File: config.mk
export PLATFORM = asap7
export DESIGN_NAME = dmem_arbiter
export DESIGN_NICKNAME = d
export VERILOG_FILES = /design/src/rtl/dmem_pkg.sv /design/src/rtl/rr_arb2.sv /design/src/rtl/dmem_arbiter.sv
export SDC_FILE = /design/constraint.sdc
export NUM_CORES = 1
export LEC_CHECK = 0
export BUFFER_PORTS_ARGS = -buffer_cell BUFx2_ASAP7_75t_R
export CAP_MARGIN = 20
export CORE_MARGIN = 2.5
export CORE_UTILIZATION = 40
export CORNER = TC
export CTS_CLUSTER_DIAMETER = 50
export CTS_CLUSTER_SIZE = 10
export DETAILED_ROUTE_END_ITERATION = 8
export GPL_ROUTABILITY_DRIVEN = 0
export GPL_TIMING_DRIVEN = 0
export PLACE_DENSITY = 0.84
export SETUP_SLACK_MARGIN = 15.0
export SYNTH_ARGS = -nofsm -noshare
export SYNTH_HDL_FRONTEND = slang
export SYNTH_SLANG_ARGS = --single-unit
File: constraint.sdc
# times in ps, capacitances in fF
create_clock -name clk -period 241 [get_ports clk]
set_input_delay 36.15 -clock clk [delete_from_list [all_inputs] [get_ports clk]]
set_output_delay 36.15 -clock clk [all_outputs]
set_load 2 [all_outputs]
File: src/rtl/dmem_pkg.sv
// rtl/dmem_pkg.sv - shared dmem widths and arbiter state encoding
// Contents: DMEM_DATA_W, DMEM_ADDR_W, dmem_state_e (IDLE/ACCESS/RESP).
package dmem_pkg;

    localparam int DMEM_DATA_W = 48;
    localparam int DMEM_ADDR_W = 10;

    typedef enum logic [1:0] {
        IDLE   = 2'd0,
        ACCESS = 2'd1,
        RESP   = 2'd2
    } dmem_state_e;

endpackage

File: src/rtl/rr_arb2.sv
// rtl/rr_arb2.sv - combinational two-way round-robin picker
// Ports:
//   req[1:0]   in   request vector, bit N = port N
//   last_grant in   port that won the previous handshake
//   grant[1:0] out  one-hot winner, or zero when nothing requests
module rr_arb2 (
    input  logic [1:0] req,
    input  logic       last_grant,
    output logic [1:0] grant
);

    always_comb begin
        grant = 2'b00;
        case (req)
            2'b01:   grant = 2'b01;
            2'b10:   grant = 2'b10;
            // On a tie the port that did not win last time goes first.
            2'b11:   grant = last_grant ? 2'b01 : 2'b10;
            default: grant = 2'b00;
        endcase
    end

endmodule

File: src/rtl/dmem_arbiter.sv
// rtl/dmem_arbiter.sv - round-robin arbiter sharing single-port dmem between cpu and loader
// Optional build macro: DMEM_ARB_PERF_EN adds perf_grant0/perf_grant1/perf_conflict counters.
// Ports:
//   clk, reset                      clock, asynchronous active-low reset
//   pN_valid/pN_ready               request handshake for port N (0 = cpu, 1 = debug/loader)
//   pN_we/pN_addr/pN_wdata          request payload, held stable until ready
//   pN_resp_valid/pN_rdata          one-cycle response pulse and read data (0 for writes)
//   mem_en/mem_we/mem_addr/mem_wdata registered memory pins
//   mem_rdata                       memory read data, valid the cycle after mem_en
//   perf_grant0/perf_grant1/perf_conflict (DMEM_ARB_PERF_EN only) saturating 16-bit counters
module dmem_arbiter
    import dmem_pkg::*;
#(
    parameter int DATA_W = DMEM_DATA_W,
    parameter int ADDR_W = DMEM_ADDR_W
) (
    input  logic              clk,
    input  logic              reset,
    input  logic              p0_valid,
    output logic              p0_ready,
    input  logic              p0_we,
    input  logic [ADDR_W-1:0] p0_addr,
    input  logic [DATA_W-1:0] p0_wdata,
    output logic              p0_resp_valid,
    output logic [DATA_W-1:0] p0_rdata,
    input  logic              p1_valid,
    output logic              p1_ready,
    input  logic              p1_we,
    input  logic [ADDR_W-1:0] p1_addr,
    input  logic [DATA_W-1:0] p1_wdata,
    output logic              p1_resp_valid,
    output logic [DATA_W-1:0] p1_rdata,
    output logic              mem_en,
    output logic              mem_we,
    output logic [ADDR_W-1:0] mem_addr,
    output logic [DATA_W-1:0] mem_wdata,
    input  logic [DATA_W-1:0] mem_rdata
`ifdef DMEM_ARB_PERF_EN
    ,
    output logic [15:0]       perf_grant0,
    output logic [15:0]       perf_grant1,
    output logic [15:0]       perf_conflict
`endif
);

    dmem_state_e state, state_next;
    logic        last_grant;
    logic        owner;
    logic        resp_we;
    logic [1:0]  grant;
    logic        hs;
    logic        hs_port;

    rr_arb2 u_rr_arb2 (
        .req        ({p1_valid, p0_valid}),
        .last_grant (last_grant),
        .grant      (grant)
    );

    always_ff @(posedge clk or negedge reset) begin
        if (!reset) begin
            state <= IDLE;
        end else begin
            state <= state_next;
        end
    end

    always_comb begin
        state_next    = state;
        p0_ready      = 1'b0;
        p1_ready      = 1'b0;
        p0_resp_valid = 1'b0;
        p1_resp_valid = 1'b0;
        p0_rdata      = '0;
        p1_rdata      = '0;
        hs            = 1'b0;
        hs_port       = 1'b0;
        case (state)
            IDLE: begin
                // Gated by reset so ready reads 0 while reset is held.
                p0_ready = grant[0] & reset;
                p1_ready = grant[1] & reset;
                hs       = p0_ready | p1_ready;
                hs_port  = grant[1];
                if (hs) begin
                    state_next = ACCESS;
                end
            end
            ACCESS: begin
                state_next = RESP;
            end
            RESP: begin
                if (owner) begin
                    p1_resp_valid = 1'b1;
                    p1_rdata      = resp_we ? '0 : mem_rdata;
                end else begin
                    p0_resp_valid = 1'b1;
                    p0_rdata      = resp_we ? '0 : mem_rdata;
                end
                state_next = IDLE;
            end
            default: begin
                state_next = IDLE;
            end
        endcase
    end

    // Memory pins are loaded on the handshake edge so the strobe is high
    // exactly for the ACCESS cycle; addr/wdata keep their last value.
    always_ff @(posedge clk or negedge reset) begin
        if (!reset) begin
            last_grant <= 1'b1;
            owner      <= 1'b0;
            resp_we    <= 1'b0;
            mem_en     <= 1'b0;
            mem_we     <= 1'b0;
            mem_addr   <= '0;
            mem_wdata  <= '0;
        end else begin
            mem_en <= 1'b0;
            mem_we <= 1'b0;
            if (hs) begin
                last_grant <= hs_port;
                owner      <= hs_port;
                resp_we    <= hs_port ? p1_we : p0_we;
                mem_en     <= 1'b1;
                mem_we     <= hs_port ? p1_we : p0_we;
                mem_addr   <= hs_port ? p1_addr : p0_addr;
                mem_wdata  <= hs_port ? p1_wdata : p0_wdata;
            end
        end
    end

`ifdef DMEM_ARB_PERF_EN
    always_ff @(posedge clk or negedge reset) begin
        if (!reset) begin
            perf_grant0   <= '0;
            perf_grant1   <= '0;
            perf_conflict <= '0;
        end else begin
            if (hs && !hs_port && perf_grant0 != 16'hFFFF) begin
                perf_grant0 <= perf_grant0 + 16'd1;
            end
            if (hs && hs_port && perf_grant1 != 16'hFFFF) begin
                perf_grant1 <= perf_grant1 + 16'd1;
            end
            if (state == IDLE && p0_valid && p1_valid && perf_conflict != 16'hFFFF) begin
                perf_conflict <= perf_conflict + 16'd1;
            end
        end
    end
`endif

endmodule

==> metrics.yaml, run 1 <==
diodes: 0
endpoint_kind: "output port"
fin_worst_skew_ps: 3.716
cts_tree: "done"
maxCapViolCount: 0
start_kind: "register"
fp-row-count: 44
drc: 0
syn_inst: 468
fin_ws_ps: -66.65
dieWidth_um: 17.25
hold_slack_ps: -19.48
num-fill-cells: 783
ys_seq_elements: 65
synth.top_cell.area_share_pct: 41.03
synth_cell_types: 17
htreeDepth: 3
fin_crit_sh_pct: 127.7
peakVddDrop_mv: 3.869
rsz0062_at_grt: "yes"
synth_area_um2: 60.06
power_density_nw_per_um2: 13640
regArea_um2: 24.64
layout_commonest_cell: "BUFx2"
yosys_warnings: 1
cpPeakStageDelay_ps: 68
cp.required_ps: 205
io_pins: 330
multiInputGateArea_um2: 31.16
ys_seq_area_share_pct: 41.03
io_buffers: 329
hold_violations: 13
fmax_mhz: 3250
outcome: "finished, violations left"
die_area_um2: 297.7
p_leak_nw: 96.76
cp_slowest_cell: "DFFASRHQNx1"
wire_per_inst_um: 2.688
mostFrequentLayoutCells: "BUFx2, AND3x1, BUFx3, DFFASRHQNx1, TIEHIx1"
grt_pass1_wl_um: 3805
critPathKind: "reg2out"
synth.avg_cell_area_um2: 0.1283
synth_area_leaders: "DFFASRHQNx1, AND3x1, OA22x2"
report.final.slew_viol_count: 0
hold_class: "in2async"
antenna_left: 0
clockBufferDepth: 2
grt_overflow: 0
grt_pass1_vias: 6059
tightest_slew_ps: 247.5
grt_max_degree: 67
clk_latency_ps: 62
place_ws_ps: -142.7
violations: "hold timing, setup timing"
dr_total_vias: 6543
syn2layout_area_growth_pct: 70.02
coreArea_um2: 145.0
crit_fanout: 5
cts_sinks: 65
path_cells: "INVx2 -> AND3x4 -> BUFx6f -> BUFx6f -> AND3x1 -> BUFx3"
yosysTopAreaCell: "DFFASRHQNx1"
clockRootBuffer: "BUFx4"
finalPower_mw: 1.392
drt-total-wl_um: 2701
initial_core_util_pct: 41.42
dp_hpwl_um: 2191
cts_buffers: 9
firstDrtPassIters: 4
cp_common_cell: "BUFx6f"
die_h_um: 17.25
viasPerCell: 6.510
grt_usage_pct: 10.39
setup_viol: 162
slew_headroom_pct: 22.67
fin_crit_ps: 307.7
clkTransAtPathRegs_ps: 22
layout-drive-gt1-share_pct: 62.38
cp.arrival_ps: 272
fin_nets: 1082
drt_iter0_markers: 107
==> final timing paths <==
path	startpoint	to	slack, ps	cells past startpoint
worst max-delay path	state[1]	p0_rdata[7]	-67	6
worst min-delay path	reset	mem_wdata[47]	-19	1
worst max register to register	state[0]	mem_wdata[27]	-38	8
worst min register to register	mem_addr[5]	mem_addr[5]	71	2
max in group asynchronous	reset	last_grant	136	1
min in group clk	p0_wdata[38]	mem_wdata[38]	12	3
==> per-stage QoR <==
| step | cells | hold slack [ps] | utilization, % | TNS, ps | instance area [µm²] |
|---|---|---|---|---|---|
| 6_report | 1005 | -19.48 | 70.42 | -8499 | 102.1 |
| 5_1_grt | 1005 | 2.348 | 70.42 | -9229 | 102.1 |
| 4_1_cts | 998 | 3.565 | 69.56 | -7755 | 100.9 |
| 3_5_place_dp | 949 | 71.83 | 63.42 | -9173 | 91.94 |
| 3_3_place_gp | 949 | 71.59 | 63.42 | -9239 | 91.94 |
| 2_1_floorplan | 532 | 9.482 | - | 0 | 65.39 |
==> sequential cells by signal (all words and copies together), names as in the netlist <==
name and flops:
mem_en 1, state 2, mem_wdata 48, owner 1, mem_addr 10, last_grant 1
resp_we 1, mem_we 1
==> worst max-delay path: cells and delay by family, from the launching register on <==
| kind | cells | cell delay [ps] |
|---|---|---|
| AND/OR/NAND/NOR | 2 | 59 |
| flip-flops | 1 | 68 |
| buffers and inverters | 4 | 81 |
==> logic make-up after synthesis <==
logic type      after synthesis  share of synthesized area, %
other cells                   1                       0.07283
flops                        65                         41.03
buf+inv                     111                         10.42
simple gates                166                         24.37
compound gates              125                         24.11
==> Yosys cell counts (all sizes together) <==
library cell  instances
NOR2                  1
BUF                  45
INV                  66
NAND2                 3
OAI21                 2
OA22                 58
AOI21                 1
DFFASRHQN            65
OA21                  3
AND2                 61
TIEHI                 1
AO21                 60
AO32                  1
AND3                101
==> timing repair <==
action,in CTS,in global routing
hold buffers,0,1
gates resized for setup,138,23
pin swaps,47,23
setup buffers,19,6
endpoints found under the hold margin,0,2
gates cloned,14,1
endpoints found under the setup margin,164,162
==> power breakdown <==
group	switching (mW)	internal, mW
logic	0.352	0.379
clock network	0.120	0.0966
registers	0.0293	0.415
==> layer usage <==
metal	vias to the layer above	wire length, µm	GRT usage [%]
M2	3338	875	19.82
M1	2404	-	-
M5	0	219	5.331
M4	140	571	9.883
M7	-	0	0
M3	661	1035	16.96
M6	0	0	0
==> final cells by class <==
type                            instances  share of cell area (%)
Tie cell                               65                   2.785
Sequential cell                        65                   24.13
Timing Repair inverter                  1                 0.05712
Tap cell                               88                   2.513
Multi-Input combinational cell        291                   30.52
Buffer                                 45                   6.069
Clock buffer                           12                   1.214
Clock inverter                          4                  0.3284
Timing Repair Buffer                  368                   29.50
Inverter                               66                   2.884
Power figures use the tool's default switching activity.
==> run 2, diff against run 1 <==
--- a/config.mk
+++ b/config.mk
@@ -5,7 +5,7 @@
 export SDC_FILE = /design/constraint.sdc
 export NUM_CORES = 1
 export LEC_CHECK = 0
-export BUFFER_PORTS_ARGS = -buffer_cell BUFx2_ASAP7_75t_R
+export BUFFER_PORTS_ARGS = -buffer_cell BUFx3_ASAP7_75t_R
 export CAP_MARGIN = 20
 export CORE_MARGIN = 2.5
 export CORE_UTILIZATION = 40
@@ -17,6 +17,7 @@
 export GPL_TIMING_DRIVEN = 0
 export PLACE_DENSITY = 0.84
 export SETUP_SLACK_MARGIN = 15.0
+export SKIP_CTS_REPAIR_TIMING = 1
 export SYNTH_ARGS = -nofsm -noshare
 export SYNTH_HDL_FRONTEND = slang
 export SYNTH_SLANG_ARGS = --single-unit
==> metrics.yaml, run 2 (synthesis results as in run 1) <==
outcome: "finished, violations left"
violations: "hold timing, setup timing"
dp_cells: 949  # unchanged
clockRootBuffer: "BUFx4"
io_pins: 330  # unchanged
coreArea_um2: 145.0  # unchanged
hold_slack_ps: -5.545  # +13.94 ps
top_regs: "mem_wdata x48, mem_addr x10, state x2"
slew_headroom_pct: 43.60  # +21 points
power_density_nw_per_um2: 13800  # +1.2%
diodes: 0  # unchanged
path_cells: "INVx2 -> AND3x4 -> BUFx12f -> BUFx6f -> AND3x1 -> BUFx3"
peakVddDrop_mv: 3.801  # -1.8%
fin_ws_ps: -71.56  # -4.907 ps
clkTransAtPathRegs_ps: 22  # about the same
die_area_um2: 297.7  # unchanged
cp.required_ps: 205  # about the same
antenna_left: 0  # unchanged
grt_pass1_vias: 5932  # -2.1%
fin_crit_ps: 312.6  # +4.907 ps
grt_max_degree: 67  # unchanged
grt_overflow: 0  # unchanged
dp_hpwl_um: 2242  # +2.3%
top_register: "mem_wdata"
place_ws_ps: -97.32  # +45.43 ps
fmax_mhz: 3199  # -1.6%
layout-drive-gt1-share_pct: 61.78  # -0.59 points
cp.arrival_ps: 276  # +5 ps
firstDrtPassIters: 4  # unchanged
wire_per_inst_um: 2.717  # +1.1%
fin_worst_skew_ps: 2.767  # -0.9490 ps
dr_total_vias: 6358  # -2.8%
die_h_um: 17.25  # unchanged
m2_usage_pct: 19.46  # -0.36 points
fp-row-count: 44  # unchanged
critPathKind: "reg2out"
grt_usage_pct: 10.19  # -0.21 points
grtUsagem4_pct: 9.804  # -0.078 points
rsz0062_at_grt: "yes"
tightest_slew_ps: 180.5  # -66.98 ps
grt_pass1_wl_um: 3720  # -2.2%
report.final.slew_viol_count: 0  # unchanged
layout_commonest_cell: "BUFx3"
syn2layout_area_growth_pct: 75.38
htreeDepth: 3  # unchanged
largest_register_ffs: 48  # unchanged
cts_buffers: 9  # unchanged
top_usage_layer: "M2"
hold_class: "in2async"
drt_iter0_markers: 92  # -14%
grt_use_m3_pct: 15.87  # -1.1 points
drt-total-wl_um: 2706  # +0.19%
io_buffers: 329  # unchanged
cts_tree: "done"
clockBufferDepth: 2  # unchanged
cts_sinks: 65  # unchanged
num-fill-cells: 758  # -3.2%
crit_fanout: 4  # -1
clk_latency_ps: 61  # about the same
fin_util_pct: 72.65  # +2.2 points
start_kind: "register"
endpoint_kind: "output port"
finalNonFillerCells: 996  # -0.90%
fin_nets: 1074  # -0.74%
cpPeakStageDelay_ps: 72  # +4 ps
drc: 0  # unchanged
p_leak_nw: 106.9  # +10%
fin_crit_sh_pct: 129.7  # +2.0 points
viasPerCell: 6.384  # -1.9%
hold_violations: 4  # -9
cp_slowest_cell: "DFFASRHQNx1"
maxCapViolCount: 0  # unchanged
setup_viol: 161  # -0.62%
finalPower_mw: 1.454  # +4.4%
dieWidth_um: 17.25  # unchanged
initial_core_util_pct: 41.42  # unchanged
mostFrequentLayoutCells: "BUFx3, AND3x1, DFFASRHQNx1, TIEHIx1, INVx1"
-- run 2: cell types whose count changed in the layout (fill, tap and decap cells not counted), sizes merged --
cell / before / now
INV: 71 / 67
BUF: 425 / 420
-- run 2: report_power, final --
part	switching (mW)	total, mW	internal (mW)
clock network	0.112	0.246	0.135
registers	0.0291	0.444	0.415
logic	0.349	0.763	0.414
-- run 2: metal layers --
metal	vias up	part of all wire (%)	wire length [µm]
M1	2387	-	-
M2	3231	32	860
M3	609	37	1001
M4	131	22	596
M5	0	9.2	248
M6	0	0	0
M7	-	0	0
-- run 2: area by class of cell --
class	count	area [µm²]	area share, %
buffer	44	5.686	5.399
clock buffer	14	1.750	1.661
clock inverter	1	0.07290	0.06921
inverter	66	2.931	2.782
multi-input combinational	291	30.87	29.31
sequential	65	24.64	23.39
tap	88	2.566	2.436
tie	65	2.843	2.699
timing repair buffer	362	33.97	32.25
-- run 2: final timing paths --
| check | start | endpoint | slack [ps] | depth (start not counted) |
|---|---|---|---|---|
| setup reg to reg | state[0] | mem_wdata[18] | -40 | 8 |
| min in group clk | p0_wdata[9] | mem_wdata[9] | 12 | 3 |
| hold / removal | reset | mem_addr[6] | -6 | 1 |
| max in group asynchronous | reset | last_grant | 153 | 1 |
| setup / recovery | state[1] | p1_rdata[2] | -72 | 6 |
| hold reg to reg | mem_wdata[19] | mem_wdata[19] | 72 | 2 |
-- run 2: worst max-delay path: cells and delay by family, from the launching register on --
family | cells | cell delay, ps
buf+inv | 4 | 80
flops | 1 | 72
simple gates | 2 | 61
-- run 2: metrics by stage --
stage               setup TNS, ps  hold WS (ps)  instance area (µm²)
floorplan                       0         9.482                65.39
global placement            -5903         71.82                96.74
detailed placement          -6003         72.32                96.74
CTS                         -8763         7.148                98.56
global route                -9799       -0.9884                105.3
finish                      -8110        -5.545                105.3
==> run 3, diff against run 2 <==
--- a/config.mk
+++ b/config.mk
@@ -15,6 +15,7 @@
 export DETAILED_ROUTE_END_ITERATION = 8
 export GPL_ROUTABILITY_DRIVEN = 0
 export GPL_TIMING_DRIVEN = 0
+export MAX_ROUTING_LAYER = M5
 export PLACE_DENSITY = 0.84
 export SETUP_SLACK_MARGIN = 15.0
 export SKIP_CTS_REPAIR_TIMING = 1
==> metrics.yaml, run 3 (synthesis results as in run 1) <==
wl_m3_um: 1067  # +6.6%
cp_common_cell: "BUFx3"
violations: "setup timing"
crit-reg2reg-launch: "state[0]"
drt_iter0_markers: 152  # +65%
die_h_um: 17.25  # unchanged
fin_crit_ps: 311.7  # -0.8639 ps
clkTransAtPathRegs_ps: 22  # about the same
hold_class: "in2async"
fmax_mhz: 3208  # +0.28%
diodes: 0  # unchanged
crit_path_end: "p1_rdata[0]"
dp_hpwl_um: 2242  # unchanged
hold_slack_ps: 2.380  # +7.925 ps
peakVddDrop_mv: 3.849  # +1.3%
die_area_um2: 297.7  # unchanged
grt_max_degree: 67  # unchanged
grt_usage_pct: 13.25  # +3.1 points
critPathKind: "reg2out"
top_regs: "mem_wdata x48, mem_addr x10, state x2"
grt_pass1_vias: 5937  # +0.084%
critical_path.startpoint: "state[1]"
cpPeakStageDelay_ps: 71  # about the same
hold_violations: 0  # -4
io_pins: 330  # unchanged
coreArea_um2: 145.0  # unchanged
fp-row-count: 44  # unchanged
report.final.slew_viol_count: 0  # unchanged
slew_headroom_pct: 49.86  # +6.3 points
fin_ws_ps: -70.70  # +0.8639 ps
outcome: "finished, violations left"
p_leak_nw: 108.9  # +1.9%
m4_length_um: 525  # -12%
clockBufferDepth: 2  # unchanged
maxCapViolCount: 0  # unchanged
setup_tns_ps: -7896  # +213.4 ps
fin_nets: 1080  # +0.56%
drc: 0  # unchanged
grt_pass1_wl_um: 3705  # -0.40%
io_buffers: 329  # unchanged
mostFrequentLayoutCells: "BUFx3, AND3x1, DFFASRHQNx1, TIEHIx1, INVx1"
firstDrtPassIters: 5  # +1
finalNonFillerCells: 1002  # +0.60%
power_density_nw_per_um2: 13810  # about the same
crit_fanout: 5  # +1
top_register: "mem_wdata"
num-fill-cells: 741  # -2.2%
r2r_slack_ps: -36  # +4 ps
wire_per_inst_um: 2.743  # +0.94%
htreeDepth: 3  # unchanged
antenna_left: 0  # unchanged
viasPerCell: 6.488  # +1.6%
syn2layout_area_growth_pct: 77.20
dp_cells: 949  # unchanged
cts_buffers: 9  # unchanged
layout_commonest_cell: "BUFx3"
cts_tree: "done"
cp.arrival_ps: 276  # about the same
fin_worst_skew_ps: 3.040  # +0.2724 ps
rsz0062_at_grt: "yes"
cts_sinks: 65  # unchanged
layout-drive-gt1-share_pct: 62.25  # +0.47 points
path_cells: "INVx2 -> AND3x4 -> BUFx12f -> BUFx3 -> AND3x1 -> BUFx3"
initial_core_util_pct: 41.42  # unchanged
cp_slowest_cell: "DFFASRHQNx1"
r2r_cells: 8  # unchanged
fin_util_pct: 73.40  # +0.75 points
dieWidth_um: 17.25  # unchanged
start_kind: "register"
dr_total_vias: 6501  # +2.2%
wl_m2_um: 953  # +11%
grt_overflow: 0  # unchanged
setup_viol: 162  # +0.62%
clockRootBuffer: "BUFx4"
drt-total-wl_um: 2748  # +1.6%
clk_latency_ps: 61  # about the same
timing.rr.end: "mem_wdata[18]"
fin_crit_sh_pct: 129.3  # -0.36 points
tightest_slew_ps: 160.5  # -20.02 ps
endpoint_kind: "output port"
cp.required_ps: 205  # about the same
largest_register_ffs: 48  # unchanged
-- run 3: worst min path at each step --
stage,from,end,slack (ps),depth (start not counted)
after global placement,mem_addr[7],mem_addr[7],72,2
final,reset,mem_addr[4],2,1
after global routing,reset,mem_addr[4],4,1
after floorplan,reset,last_grant,9,0
after CTS,p0_valid,owner,7,3
after detailed placement,mem_addr[7],mem_addr[7],72,2
-- run 3: through the flow --
stage               power [mW]  area (µm²)  setup slack (ps)
floorplan               0.8692       65.39             1.182
global placement         1.146       96.74            -95.34
detailed placement       1.151       96.74            -97.43
CTS                      1.393       98.56            -86.41
global route             1.520       106.4            -81.77
finish                   1.469       106.4            -70.70
-- run 3: layout make-up --
type | count | area (µm²) | share of cell area [%]
flip-flops and latches | 65 | 24.64 | 23.15
clock buffers | 14 | 1.750 | 1.644
tie cells | 65 | 2.843 | 2.672
well taps | 88 | 2.566 | 2.411
plain buffers | 44 | 6.036 | 5.672
multi-input cells | 291 | 31.04 | 29.17
clock inverters | 1 | 0.07290 | 0.06850
inverters | 66 | 2.945 | 2.768
repair buffers | 368 | 34.53 | 32.44
-- run 3: critical path, delay by kind of cell, from the launching register on --
family	cells	cell delay, ps
buffers and inverters	4	81
DFF	1	71
and+or+nand+nor	2	60
-- run 3: metal layers --
layer  vias up  track usage (%)  part of all wire (%)
M1        2399                -                     -
M2        3355            20.79                    35
M3         623            16.87                    39
M4         124            8.225                    19
M5           0            4.780                   7.4
M6           0                -                     0
M7           -                -                     0
-- run 3: where the power goes --
part	leakage [nW]	internal (mW)	total (mW)	switching [mW]
Sequential	12.1	0.415	0.444	0.0293
Clock	2.31	0.135	0.246	0.112
Combinational	94.5	0.424	0.778	0.354
